===== src/rtl/cnc_pulse_gen_multi.sv =====
// Multi-axis DDA step/direction generator: a command FIFO is popped once per time slice and
// one DDA accumulator per axis emits step pulses. Define CNC_POS_CNT_EN for position counters.
module cnc_pulse_gen_multi #(
  parameter int unsigned AXES      = 2,
  parameter int unsigned NW        = 8,
  parameter int unsigned DEPTH     = 4,
  parameter int unsigned SLICE_CYC = 1000,
  parameter int unsigned TICK_HALF = 50,
  parameter int unsigned ACC_INIT  = 0,
  parameter int unsigned POS_W     = 16
) (
  input  logic                         clk,
  input  logic                         rst,
  input  logic                         wr,
  input  logic [AXES*NW-1:0]           din,
  input  logic [NW-1:0]                n_div,
  input  logic [AXES-1:0]              ls,
  output logic [AXES-1:0]              step,
  output logic [AXES-1:0]              dir,
  output logic                         flag_t,
  output logic                         full,
  output logic                         empty,
  output logic [$clog2(DEPTH+1)-1:0]   level,
  output logic [AXES*POS_W-1:0]        pos
);

  localparam int unsigned MW = NW - 1;
  localparam int unsigned LW = $clog2(DEPTH + 1);
  localparam int unsigned PW = (DEPTH > 1) ? $clog2(DEPTH) : 1;
  localparam int unsigned SW = (SLICE_CYC > 1) ? $clog2(SLICE_CYC) : 1;
  localparam int unsigned TP = 2 * TICK_HALF;
  localparam int unsigned TW = (TP > 1) ? $clog2(TP) : 1;

  logic [AXES*NW-1:0] mem_q [DEPTH];
  logic [AXES*NW-1:0] mem_d [DEPTH];
  logic [PW-1:0]      wr_ptr_q, wr_ptr_d, rd_ptr_q, rd_ptr_d;
  logic [LW-1:0]      count_q, count_d;
  logic               wr_q;
  logic [SW-1:0]      slice_q, slice_d;
  logic [TW-1:0]      tick_q, tick_d;
  logic               flag_q, flag_d;
  logic [MW-1:0]      mag_q [AXES];
  logic [MW-1:0]      mag_d [AXES];
  logic [NW-1:0]      acc_q [AXES];
  logic [NW-1:0]      acc_d [AXES];
  logic [AXES-1:0]    pend_q, pend_d;
  logic [AXES-1:0]    dir_q, dir_d;
  logic [NW:0]        sum [AXES];
  logic [NW:0]        diff [AXES];
  logic [AXES*NW-1:0] head;

  logic wr_rise, any_ls, boundary, tick_wrap, tick_hi, push, pop;

  function automatic logic [PW-1:0] ptr_inc(input logic [PW-1:0] p);
    return (p == PW'(DEPTH - 1)) ? '0 : p + PW'(1);
  endfunction

  always_comb begin
    wr_rise   = wr & ~wr_q;
    any_ls    = |ls;
    full      = (count_q == LW'(DEPTH));
    empty     = (count_q == '0);
    boundary  = (slice_q == SW'(SLICE_CYC - 1));
    tick_wrap = (tick_q == TW'(TP - 1));
    tick_hi   = (tick_q >= TW'(TICK_HALF));
    // full is taken before any same-cycle pop, so a write to a full FIFO is always lost
    push      = wr_rise & (din != '0) & ~any_ls & ~full;
    pop       = boundary & ~any_ls & ~empty;
    level     = count_q;
    flag_t    = flag_q;
    dir       = dir_q;
    head      = mem_q[rd_ptr_q];
  end

  always_comb begin
    mem_d    = mem_q;
    wr_ptr_d = wr_ptr_q;
    rd_ptr_d = rd_ptr_q;
    count_d  = count_q;
    if (push) begin
      mem_d[wr_ptr_q] = din;
      wr_ptr_d        = ptr_inc(wr_ptr_q);
    end
    if (pop) rd_ptr_d = ptr_inc(rd_ptr_q);
    if (push && !pop)      count_d = count_q + LW'(1);
    else if (pop && !push) count_d = count_q - LW'(1);
    if (any_ls) begin
      wr_ptr_d = '0;
      rd_ptr_d = '0;
      count_d  = '0;
    end
  end

  always_comb begin
    slice_d = boundary ? '0 : slice_q + SW'(1);
    tick_d  = tick_wrap ? '0 : tick_q + TW'(1);
    flag_d  = flag_q ^ boundary;
    dir_d   = dir_q;
    pend_d  = pend_q;
    for (int k = 0; k < AXES; k++) begin
      mag_d[k] = mag_q[k];
      acc_d[k] = acc_q[k];
      sum[k]   = {1'b0, acc_q[k]} + {2'b00, mag_q[k]};
      diff[k]  = sum[k] - {1'b0, n_div};
      if (boundary) begin
        if (pop) begin
          mag_d[k] = head[k*NW +: MW];
          dir_d[k] = head[k*NW + NW - 1];
        end else begin
          mag_d[k] = '0;
        end
      end
      if (tick_wrap) begin
        if (sum[k] > {1'b0, n_div}) begin
          acc_d[k]  = diff[k][NW-1:0];
          pend_d[k] = 1'b1;
        end else begin
          acc_d[k]  = sum[k][NW-1:0];
          pend_d[k] = 1'b0;
        end
      end
    end
  end

  // Limit switches gate their own axis combinationally, without waiting for a clock
  always_comb begin
    step = pend_q & {AXES{tick_hi}} & ~ls;
  end

  always_ff @(posedge clk) begin
    mem_q <= mem_d;
  end

  always_ff @(posedge clk) begin
    if (rst) begin
      wr_ptr_q <= '0;
      rd_ptr_q <= '0;
      count_q  <= '0;
      wr_q     <= 1'b0;
      slice_q  <= '0;
      tick_q   <= '0;
      flag_q   <= 1'b0;
      pend_q   <= '0;
      dir_q    <= '0;
      for (int k = 0; k < AXES; k++) begin
        mag_q[k] <= '0;
        acc_q[k] <= NW'(ACC_INIT);
      end
    end else begin
      wr_ptr_q <= wr_ptr_d;
      rd_ptr_q <= rd_ptr_d;
      count_q  <= count_d;
      wr_q     <= wr;
      slice_q  <= slice_d;
      tick_q   <= tick_d;
      flag_q   <= flag_d;
      pend_q   <= pend_d;
      dir_q    <= dir_d;
      for (int k = 0; k < AXES; k++) begin
        mag_q[k] <= mag_d[k];
        acc_q[k] <= acc_d[k];
      end
    end
  end

`ifdef CNC_POS_CNT_EN
  logic [AXES-1:0]  step_prev_q, step_prev_d;
  logic [POS_W-1:0] pos_q [AXES];
  logic [POS_W-1:0] pos_d [AXES];

  always_comb begin
    step_prev_d = step;
    pos         = '0;
    for (int k = 0; k < AXES; k++) begin
      pos_d[k] = pos_q[k];
      if (step[k] && !step_prev_q[k]) begin
        pos_d[k] = dir_q[k] ? pos_q[k] - POS_W'(1) : pos_q[k] + POS_W'(1);
      end
      pos[k*POS_W +: POS_W] = pos_q[k];
    end
  end

  always_ff @(posedge clk) begin
    if (rst) begin
      step_prev_q <= '0;
      for (int k = 0; k < AXES; k++) pos_q[k] <= '0;
    end else begin
      step_prev_q <= step_prev_d;
      for (int k = 0; k < AXES; k++) pos_q[k] <= pos_d[k];
    end
  end
`else
  assign pos = '0;
`endif

endmodule


===== config.mk =====
export PLATFORM = asap7
export DESIGN_NAME = cnc_pulse_gen_multi
export DESIGN_NICKNAME = d
export VERILOG_FILES = /design/src/rtl/cnc_pulse_gen_multi.sv
export SDC_FILE = /design/constraint.sdc
export NUM_CORES = 1
export LEC_CHECK = 0
export BUFFER_PORTS_ARGS = -buffer_cell BUFx2_ASAP7_75t_R
export CAP_MARGIN = 30
export CORE_MARGIN = 1
export CORE_UTILIZATION = 40
export CORNER = WC
export CTS_CLUSTER_DIAMETER = 8
export DETAILED_ROUTE_END_ITERATION = 8
export SETUP_SLACK_MARGIN = 40.0
export SLEW_MARGIN = 20
export SYNTH_ARGS = -nofsm -noshare
export SYNTH_HDL_FRONTEND = slang
export SYNTH_SLANG_ARGS = --single-unit

===== constraint.sdc =====
# times in ps, capacitances in fF
create_clock -name clk -period 1270 [get_ports clk]
set_input_delay 254 -clock clk [delete_from_list [all_inputs] [get_ports clk]]
set_output_delay 254 -clock clk [all_outputs]
set_load 0.5 [all_outputs]

; ---- Word level (Yosys, flattened, before mapping)
; Memory sizes are Yosys's and may differ from the RTL's.
; Cells that the tools add are included.
; Widths: inputs -> output; s select.
[op_classes]
n_addsub = 10
n_lt_le_gt_ge = 6
eq_ne = 5
n_mux = 27
n_bitwise = 20
reduce_logical = 13
[op_table]
columns = op, n
row1 = $bwmux 64, 1
row2 = $mux 16, 3
row3 = $mux 8, 6
row4 = $mux 7, 6
row5 = $bmux 16 s2, 1
row6 = $demux 16 s2, 1
row7 = $add 8x7->9, 2
row8 = $gt 9x8->1, 2
row9 = $reduce_bool 16->1, 1
row10 = $sub 8x8->8, 2
row11 = $add 10x1->10 const B, 1
row12 = $eq 10x10->1 const B, 1
row13 = $add 7x1->7 const B, 1
row14 = $eq 7x7->1 const B, 1
row15 = $ge 7x6->1 const B, 1
row16 = $and 1x1->1, 6
row17 = $ge 3x3->1 const B, 2
row18 = $mux 3, 2
row19 = $not 2->3, 2
row20 = $reduce_or 2->1, 3
row21 = $mux 1, 5
row22 = $add 2x1->2 const B, 2
row23 = $and 2x2->2, 2
row24 = $eq 2x2->1 const B, 2
row25 = 15 further kinds, 25
[totals]
register_bits = 94
ramBits = 30
in_bits = 29
out_inout_bits = 42
word_cells = 96
memories = 2
[memory_table]
columns = memory, depth, width, rd, rd_clocked_by_memory_dff, wr, line
row1 = acc_q, 2, 8, 2, 0, 2, 44  ; logic [NW-1:0] acc_q [AXES];
row2 = mag_q, 2, 7, 2, 0, 2, 42  ; logic [MW-1:0] mag_q [AXES];

; ---- Logic depth before layout (Yosys ltp)
; Gate-level depths: netlist of run 1.
[depth]
ltp_word = 9
mapped_depth = 20
mapped_depth_nobuf = 17

; ---- Worst setup path before layout of run 1
; No wires, ideal clock.
[synth_path]
path_type = reg-to-reg
start = memory mag_q[0][7] in the netlist's numbering
end = memory acc_q[1][7], in the netlist acc_q[0][15]
setup_time_ps = 27.6
arrival_time_ps = 935.3
required_ps = 1242.4
setup_slack_ps = 307.2
path_stages_with_launch = 20
n_path_buf = 3
synth_period_minus_slack_ps = 962.8
path_cell_list = DFFHQNx1 > BUFx2 > NOR2x1 > FAx1 > MAJx2 > AO21x1 > MAJx2 > MAJx2 > INVx1 > FAx1 > XOR2x2 > AND5x1 > NAND2x1 > OR4x1 > OAI21x1 > OA21x2 > BUFx3 > AO21x1 > AO32x1 > BUFx2
[synth_rtl]
columns = item, line
row1 = start: declaration, 42
row2 = end: declaration, 44

==> flow_summary.yaml, run 1 <==
clock_tree:
  cts_setup_buffers: 0
  clkSinkCount: 124
  cts_hold_buffers: 0
  cts_resized: 0
  cts_tree: "done"
  insertion_delay_ps: 124
  cts_max_level: 4
  cts_buffers: 17
  clock-root-buffer: "BUFx4"
  clk_pin_slew_ps: 23
  cts_buffer_depth: 2
power_and_ir_drop:
  power_density_nw_per_um2: 2100
  p_leak_nw: 1470
  peakVddDrop_uv: 942
critical_path:
  timing.rr.start: "mag_q[0][7]"
  crit_end: "acc_q[0][15]"
  cp.required_ps: 1383
  cp.arrival_ps: 1125
  cp-end-kind: "flop"
  crit_fanout: 9
  cp-start-kind: "flop"
  r2r-end: "acc_q[0][15]"
  r2r_slack_ps: 259
  path_class: "reg2reg"
  r2r.worst_path.cells: 16
  crit_path_start: "mag_q[0][7]"
cells_and_area:
  diodes: 0
  post-route-util_pct: 44.0
  layout-drive-gt1-share_pct: 27.0
  final_nets: 932
  instances_no_fill: 1024
  post-route-cell-area_um2: 117
  syn_to_final_growth_pct: 7.71
detailed_routing:
  firstDrtPassIters: 6
  drt_iter0_drc: 186
  via_per_inst: 7.04
  vias: 7209
  wl_per_cell_um: 1.97
  drc: 0
  postRouteAntennaNets: 0
  drt-total-wl_um: 2020
global_route:
  grt_pass1_vias: 6430
  grt_max_degree: 41
  grt_usage_pct: 7.14
  grt_pass1_wl_um: 3170
  grt-ovfl-total: 0
yosys:
  synthFlopType: "DFFHQNx1"
  ys_ff_latch: 124
  syn_avg_cell_area_um2: 0.122
  synth_async_sr_flop_share_pct: 0
  netlist_instances: 887
  mappedNetlistArea_um2: 109
  synth.area.top_cells: "DFFHQNx1 33%, AO21x1 8.4%, NOR2x1 7.8%"
  synth.most_common_cell: "DFFHQNx1"
  synth_top_area_share_pct: 33.3
  yosys_warnings: 1
  synth_top_area_cell: "DFFHQNx1"
  synth_cell_types: 42
  synth_commonest_cells: "124 x DFFHQNx1, 104 x AO21x1, 97 x INVx1, 97 x NOR2x1, 80 x BUFx2"
  seq_area_frac_synth_pct: 33.3
floorplanning:
  start_util_pct: 40.8
  io_pins: 71
  core_um2: 266
  die_width_um: 18.5
  dieArea_um2: 341
  rows: 60
  die_h_um: 18.5
sta:
  totalNegativeSetupSlack_ps: 0
  period_needed_ps: 1011
  fmax_ghz: 0.989
  maxSlewHeadroom_pct: 27.4
  tightest_slew_ps: 232
  finClkSkew_ps: 8.30
  fin_crit_sh_pct: 79.6
  hold_violations: 0
  timing.hold.ws_ps: 97.3
  rsz0062_at_grt: "no"
  slew_violations: 0
  finalSetupViolations: 0
placement:
  dp_cells: 990
  place_area_um2: 110
  dp_hpwl_um: 1420
  gp_congestion: 0.549
  port_buffers: 38
job:
  maxCapViolations: 0
hold_path:
  min_path_type: "reg2reg"
run_status:
  status: "finished, final reports clean"
==> placed cells by master (no fill, tap or decap), drive strengths merged, types with 32 or more instances in the layout <==
master and n:
AND2 32, AO21 104, BUF 71, DFFHQN 124, INV 102, NAND2 45, NOR2 97, OA211 34
OR3 37, TIELO 32
==> worst min-delay path by stage <==
stage | startpoint | depth (start not counted) | endpoint
CTS | dir[1] | 2 | dir[1]
global route | slice_q[2] | 2 | slice_q[2]
global placement | slice_q[2] | 2 | slice_q[2]
finish | dir[1] | 2 | dir[1]
detailed placement | dir[1] | 2 | dir[1]
floorplan | dir[0] | 2 | dir[0]
==> kinds of logic (layout without fill, tap and decap cells) <==
logic type	Yosys count	in the layout	synth area share, %
flops	124	124	33.3
compound gates	218	218	21.9
simple gates	282	282	23.5
buf+inv	190	176	10.5
fa+ha+maj	24	24	3.71
xor+xnor	48	48	7.10
other cells	1	32	0.0403
==> power by group <==
| group | total, W | internal [W] | switching, W |
|---|---|---|---|
| combinational | 0.0000230 | 0.0000121 | 0.00000997 |
| sequential | 0.000101 | 0.0000972 | 0.00000332 |
| clock | 0.000121 | 0.0000779 | 0.0000431 |
==> sequential cells by signal (all words and copies together) (netlist names), 3 cells and up <==
name and count:
mem_q 64, tick_q 7, level 3, acc_q 16, mag_q 14, slice_q 10
==> through the flow <==
step           setup WS, ps  total power, W
2_1_floorplan           307        0.000124
3_3_place_gp            282        0.000127
3_5_place_dp            276        0.000127
4_1_cts                 267        0.000246
5_1_grt                 229        0.000251
6_report                259        0.000245
==> layout make-up <==
class / count / area (um2)
clock buffers: 24 / 5.64
clock inverters: 8 / 1.53
fillers: 1369 / 149
inverters: 97 / 4.24
multi-input cells: 572 / 61.0
flip-flops and latches: 124 / 36.2
well taps: 120 / 3.50
tie cells: 32 / 1.40
repair buffers: 47 / 3.48
==> critical path, cell delays in order, from the launching register on <==
cell      delay (ps)
DFFHQNx1         120
NOR2x1            35
FAx1              48
MAJx2             57
AO21x1            35
MAJx2             43
MAJx2             42
INVx1             20
FAx1             184
XOR2x2            82
AND5x1            64
NAND2x1           15
OR4x1             65
OA21x2            52
AO21x1            55
AO21x1            40
AO32x1            44
==> metal layers <==
layer | up-vias | routed length, um | track usage (%)
M1 | 2901 | - | -
M2 | 3923 | 903 | 18.1
M3 | 316 | 943 | 13.4
M4 | 69 | 122 | 1.93
M5 | 0 | 47 | 1.59
M6 | 0 | 0 | 0
M7 | - | 0 | 0
Power figures use the tool's default switching activity.
==> inputs of run 2 (changes only) <==
==> constraint.sdc (replaced) <==
# times in ps, capacitances in fF
create_clock -name clk -period 850 [get_ports clk]
set_input_delay 170 -clock clk [delete_from_list [all_inputs] [get_ports clk]]
set_output_delay 170 -clock clk [all_outputs]
set_load 0.5 [all_outputs]
==> flow_summary.yaml, run 2 (same netlist as run 1, synthesis figures left out) <==
run_status:
  status: "finished, final reports clean"
sta:
  rsz0062_at_grt: "yes"
  finClkSkew_ps: 10.3
  maxSlewHeadroom_pct: 37.8
  period_needed_ps: 815
  setup_ws_ps: 35.0
  hold_violations: 0
  fmax_ghz: 1.23
  tightest_slew_ps: 199
  fin_crit_sh_pct: 95.9
  slew_violations: 0
  totalNegativeSetupSlack_ps: 0
  finalSetupViolations: 0
detailed_routing:
  drc: 0
  wl_per_cell_um: 1.94
  postRouteAntennaNets: 0
  drt-total-wl_um: 2100
  drt_iter0_drc: 162
  via_per_inst: 6.89
  vias: 7446
  firstDrtPassIters: 4
job:
  maxCapViolations: 0
cells_and_area:
  largest_reg_flops: 64
  multi_input_area_um2: 61.8
  n_fill_cell: 1350
  post-route-cell-area_um2: 123
  final_nets: 988
  layout-drive-gt1-share_pct: 32.5
  diodes: 0
  layout_common_cells: "123 x DFFHQNx1, 103 x AO21x1, 94 x NOR2x1, 92 x INVx1, 90 x BUFx2"
  mostFrequentLayoutCell: "DFFHQNx1"
  post-route-util_pct: 46.1
  reg.largest.list: "mem_q: 64 flops, acc_q: 16 flops, mag_q: 14 flops"
  instances_no_fill: 1080
  seqCellArea_um2: 36.2
  syn_to_final_growth_pct: 12.9
  largest-register: "mem_q"
floorplanning:
  core_um2: 266
  start_util_pct: 40.8
  rows: 60
  die_width_um: 18.5
  die_h_um: 18.5
  io_pins: 71
  dieArea_um2: 341
power_and_ir_drop:
  p_leak_nw: 1580
  peakVddDrop_uv: 1820
  sequentialPowerShare_pct: 43.8
  power_switching_w: 0.0000922
  pwr-share-comb_pct: 10.5
  power_density_nw_per_um2: 2790
  swShare_pct: 26.9
  p_int_w: 0.000249
  clkPwrFrac_pct: 45.7
clock_tree:
  cts_tree: "done"
  cts_buffers: 17
  insertion_delay_ps: 126
  clock-root-buffer: "BUFx4"
  cts_buffer_depth: 2
  clkSinkCount: 124
  cts_max_level: 4
  clk_pin_slew_ps: 25
placement:
  dp_hpwl_um: 1470
  gp_congestion: 0.562
  dp_cells: 1023
  port_buffers: 38
  dpl_worst_slack_ps: -35.9
  place_area_um2: 112
critical_path:
  cp.arrival_ps: 929
  cp-start-kind: "flop"
  path_class: "reg2reg"
  cp-end-kind: "flop"
  cp.required_ps: 964
  crit_fanout: 5
hold_path:
  min_path_type: "in2reg"
global_route:
  grt-ovfl-total: 0
  grt_max_degree: 53
  grt_pass1_vias: 6531
  grt_pass1_wl_um: 3290
  grt_usage_pct: 7.42
==> run 2: cell types whose count changed in the layout (fill, tap and decap cells not counted), moves of 5 or more <==
| cell | previous run | this run |
|---|---|---|
| BUFx2 | 45 | 90 |
| BUFx3 | 1 | 8 |
| INVx1 | 97 | 92 |
| INVx2 | 0 | 5 |
==> run 2: routing by layer <==
metal,part of all wire (%),track usage (%),wire [um],vias to the layer above
M1,-,-,-,3019
M2,44,18.3,929,4023
M3,48,14.5,1010,338
M4,5.6,1.79,117,66
M5,2.1,1.68,44,0
M6,0,0,0,0
M7,0,0,0,-
==> run 2: critical path: stages, from the launching register on <==
cell and delay [ps]:
DFFHQNx1 92, NOR2x2 27, FAx1 42, MAJx2 49, AO21x1 31, MAJx2 36, MAJx2 36, INVx2 14
FAx1 46, BUFx3 46, FAx1 30, INVx1 32, AND5x2 62, NAND2x1 15, OR4x1 66, OA21x2 49
AO21x2 49, AO21x1 36, AO32x1 44
==> run 2: cell type report <==
class                           instances  area share [%]
Inverter                               97            3.52
Clock buffer                           18            3.10
Clock inverter                         14            2.84
Timing Repair Buffer                  102            6.59
Tie cell                               32            1.14
Tap cell                              120            2.85
Multi-Input combinational cell        573            50.4
Sequential cell                       124            29.5
==> run 2: final timing paths <==
| path | cells after the start | startpoint | slack, ps | to |
|---|---|---|---|---|
| max | 18 | mag_q[0][7] | 35 | acc_q[0][15] |
| min | 2 | wr | 78 | wr_q |
| max reg2reg | 18 | mag_q[0][7] | 35 | acc_q[0][15] |
| min reg2reg | 2 | dir[1] | 97 | dir[1] |
==> run 2: repair_timing <==
item / CTS / global route
gates resized for setup: 8 / 7
pin swaps: 18 / 15
cloned: 1 / 0
endpoints found under the setup margin: 18 / 18
setup buffers: 10 / 12
hold buffers: 0 / 0
hold endpoints to repair: 0 / 0
==> run 2: through the flow <==
step	hold WS [ps]	power [W]
floorplan	94.3	0.000185
global placement	96.8	0.000190
detailed placement	97.0	0.000190
CTS	74.8	0.000344
global route	70.2	0.000352
finish	78.4	0.000342
==> run 2: power by group through the flow <==
stage / logic (W) / clock network (W) / registers, W
after floorplan: 0.0000312 / 0 / 0.000154
after detailed placement: 0.0000352 / 0 / 0.000155
final: 0.0000361 / 0.000156 / 0.000150
after global placement: 0.0000351 / 0 / 0.000155
after global routing: 0.0000382 / 0.000164 / 0.000150
after CTS: 0.0000357 / 0.000158 / 0.000150
==> inputs of run 3 (changes only) <==
--- a/config.mk
+++ b/config.mk
@@ -7,11 +7,14 @@
 export LEC_CHECK = 0
 export BUFFER_PORTS_ARGS = -buffer_cell BUFx2_ASAP7_75t_R
 export CAP_MARGIN = 30
+export CELL_PAD_IN_SITES_DETAIL_PLACEMENT = 0
+export CELL_PAD_IN_SITES_GLOBAL_PLACEMENT = 1
 export CORE_MARGIN = 1
 export CORE_UTILIZATION = 40
 export CORNER = WC
 export CTS_CLUSTER_DIAMETER = 8
 export DETAILED_ROUTE_END_ITERATION = 8
+export PLACE_DENSITY_LB_ADDON = 0.1
 export SETUP_SLACK_MARGIN = 40.0
 export SLEW_MARGIN = 20
 export SYNTH_ARGS = -nofsm -noshare
==> flow_summary.yaml, run 3 (same netlist as run 1, synthesis figures left out) <==
global_route:
  grt_usage_pct: 7.79
  grt-ovfl-total: 0
  grt_pass1_wl_um: 3460
  grt_pass1_vias: 7107
  grt_max_degree: 49
sta:
  finalSetupViolations: 0
  setup_ws_ps: 15.5
  maxSlewHeadroom_pct: 24.4
  fmax_ghz: 1.20
  slew_violations: 0
  rsz0062_at_grt: "yes"
  fin_crit_sh_pct: 98.2
  hold_violations: 0
  tightest_slew_ps: 242
  period_needed_ps: 835
  finClkSkew_ps: 11.0
clock_tree:
  cts_buffers: 17
  clock-root-buffer: "BUFx4"
  clk_pin_slew_ps: 26
  insertion_delay_ps: 125
  cts_buffer_depth: 2
  cts_tree: "done"
  cts_max_level: 4
  clkSinkCount: 124
critical_path:
  path_class: "reg2reg"
  worstPathCellList: "NOR2x2, FAx1, MAJx2, AO21x1, MAJx2, MAJx2, INVx2, FAx1, BUFx3, XOR2x2, AND5x2, NAND2x1, OR4x1, OA21x2, AO21x2, AND3x1, AO221x1"
  cp.arrival_ps: 945
  crit_path_start: "acc_q[0][8]"
  timing.rr.start: "acc_q[0][8]"
  cpMaxStageDelayCell: "DFFHQNx1"
  cp.required_ps: 961
  crit_path_max_incr_delay_ps: 92
  cp_common_cell: "MAJx2"
  crit_fanout: 5
  cp-end-kind: "flop"
  cp-start-kind: "flop"
job:
  maxCapViolations: 0
floorplanning:
  rows: 60
  start_util_pct: 40.8
  die_h_um: 18.5
  core_um2: 266
  die_width_um: 18.5
  io_pins: 71
  dieArea_um2: 341
power_and_ir_drop:
  sequentialPowerShare_pct: 44.4
  power_switching_w: 0.0000882
  peakVddDrop_uv: 1160
  p_leak_nw: 1550
  power_density_nw_per_um2: 2790
  clkPwrFrac_pct: 44.9
  pwr-share-comb_pct: 10.7
  swShare_pct: 26.1
  p_int_w: 0.000248
placement:
  place_area_um2: 112
  port_buffers: 38
  dpl_worst_slack_ps: -36.5
  gp_congestion: 0.552
  dp_cells: 1020
  dp_hpwl_um: 1550
cells_and_area:
  mostFrequentLayoutCell: "DFFHQNx1"
  final_nets: 984
  reg.largest.list: "mem_q: 64 flops, acc_q: 16 flops, mag_q: 14 flops"
  instances_no_fill: 1076
  n_fill_cell: 1407
  layout-drive-gt1-share_pct: 31.9
  syn_to_final_growth_pct: 11.4
  largest_reg_flops: 64
  layout_common_cells: "123 x DFFHQNx1, 103 x AO21x1, 95 x NOR2x1, 93 x INVx1, 82 x BUFx2"
  post-route-cell-area_um2: 121
  diodes: 0
  largest-register: "mem_q"
hold_path:
  holdCritStartpoint: "wr"
  min_path_type: "in2reg"
run_status:
  status: "finished, final reports clean"
detailed_routing:
  firstDrtPassIters: 4
  via_per_inst: 6.88
  drt_iter0_drc: 130
  drc: 0
  vias: 7398
  wl_per_cell_um: 2.03
  drt-total-wl_um: 2180
  postRouteAntennaNets: 0
==> run 3: cell types whose count changed in the layout (fill, tap and decap cells not counted), moves of 3 or more <==
cell / before / now
BUFx2: 90 / 82
BUFx3: 8 / 13
CKINVDCx6p67: 4 / 0
CKINVDCx5p33: 2 / 5
==> run 3: worst paths after layout <==
kind,end,slack [ps],cells past startpoint
max,acc_q[0][9],15,17
min,wr_q,76,2
max reg2reg,acc_q[0][9],15,17
min reg2reg,dir[0],98,2
==> run 3: layout make-up <==
class	count	area, um2	area share (%)
Clock buffer	19	3.92	3.24
Sequential cell	124	36.2	29.9
Tap cell	120	3.50	2.89
Clock inverter	13	2.65	2.19
Timing Repair Buffer	99	7.67	6.34
Multi-Input combinational cell	572	61.4	50.7
Inverter	97	4.30	3.55
Tie cell	32	1.40	1.16
==> run 3: power by group through the flow <==
stage          sequential (W)  clock (W)  combinational, W
2_1_floorplan        0.000154          0         0.0000312
3_3_place_gp         0.000155          0         0.0000352
3_5_place_dp         0.000155          0         0.0000355
4_1_cts              0.000150   0.000155         0.0000360
5_1_grt              0.000150   0.000159         0.0000385
6_report             0.000150   0.000152         0.0000362
==> run 3: timing repair <==
item	CTS	global route
setup endpoints to repair	18	18
setup buffers	15	7
resized for setup	7	3
pin swaps	22	22
hold buffers	0	0
cloned	0	0
==> run 3: metrics by stage <==
stage | hold slack, ps | TNS [ps] | utilization [%] | total power [W]
2_1_floorplan | 94.3 | -603 | - | 0.000185
3_3_place_gp | 97.1 | -89.2 | 42.1 | 0.000190
3_5_place_dp | 97.6 | -196 | 42.1 | 0.000190
4_1_cts | 72.4 | 0 | 45.2 | 0.000341
5_1_grt | 67.9 | -18.4 | 45.5 | 0.000348
6_report | 76.0 | 0 | 45.5 | 0.000338
==> run 3: worst max-delay path, delay by kind of cell, from the launching register on <==
kind                     cells  cell delay [ps]
buffers and inverters        2               53
flip-flops                   1               92
adder cells (fa/ha/maj)      5              248
AND/OR/NAND/NOR              5              197
XOR/XNOR                     1               49
AO/OA/AOI/OAI                4              181
==> run 3: routing by layer <==
layer,vias to the layer above,track usage (%),wire length (um)
M5,0,1.96,60
M3,284,16.5,1100
M4,64,1.73,119
M6,0,0,0
M1,3006,-,-
M7,-,0,0
M2,4044,17.5,900
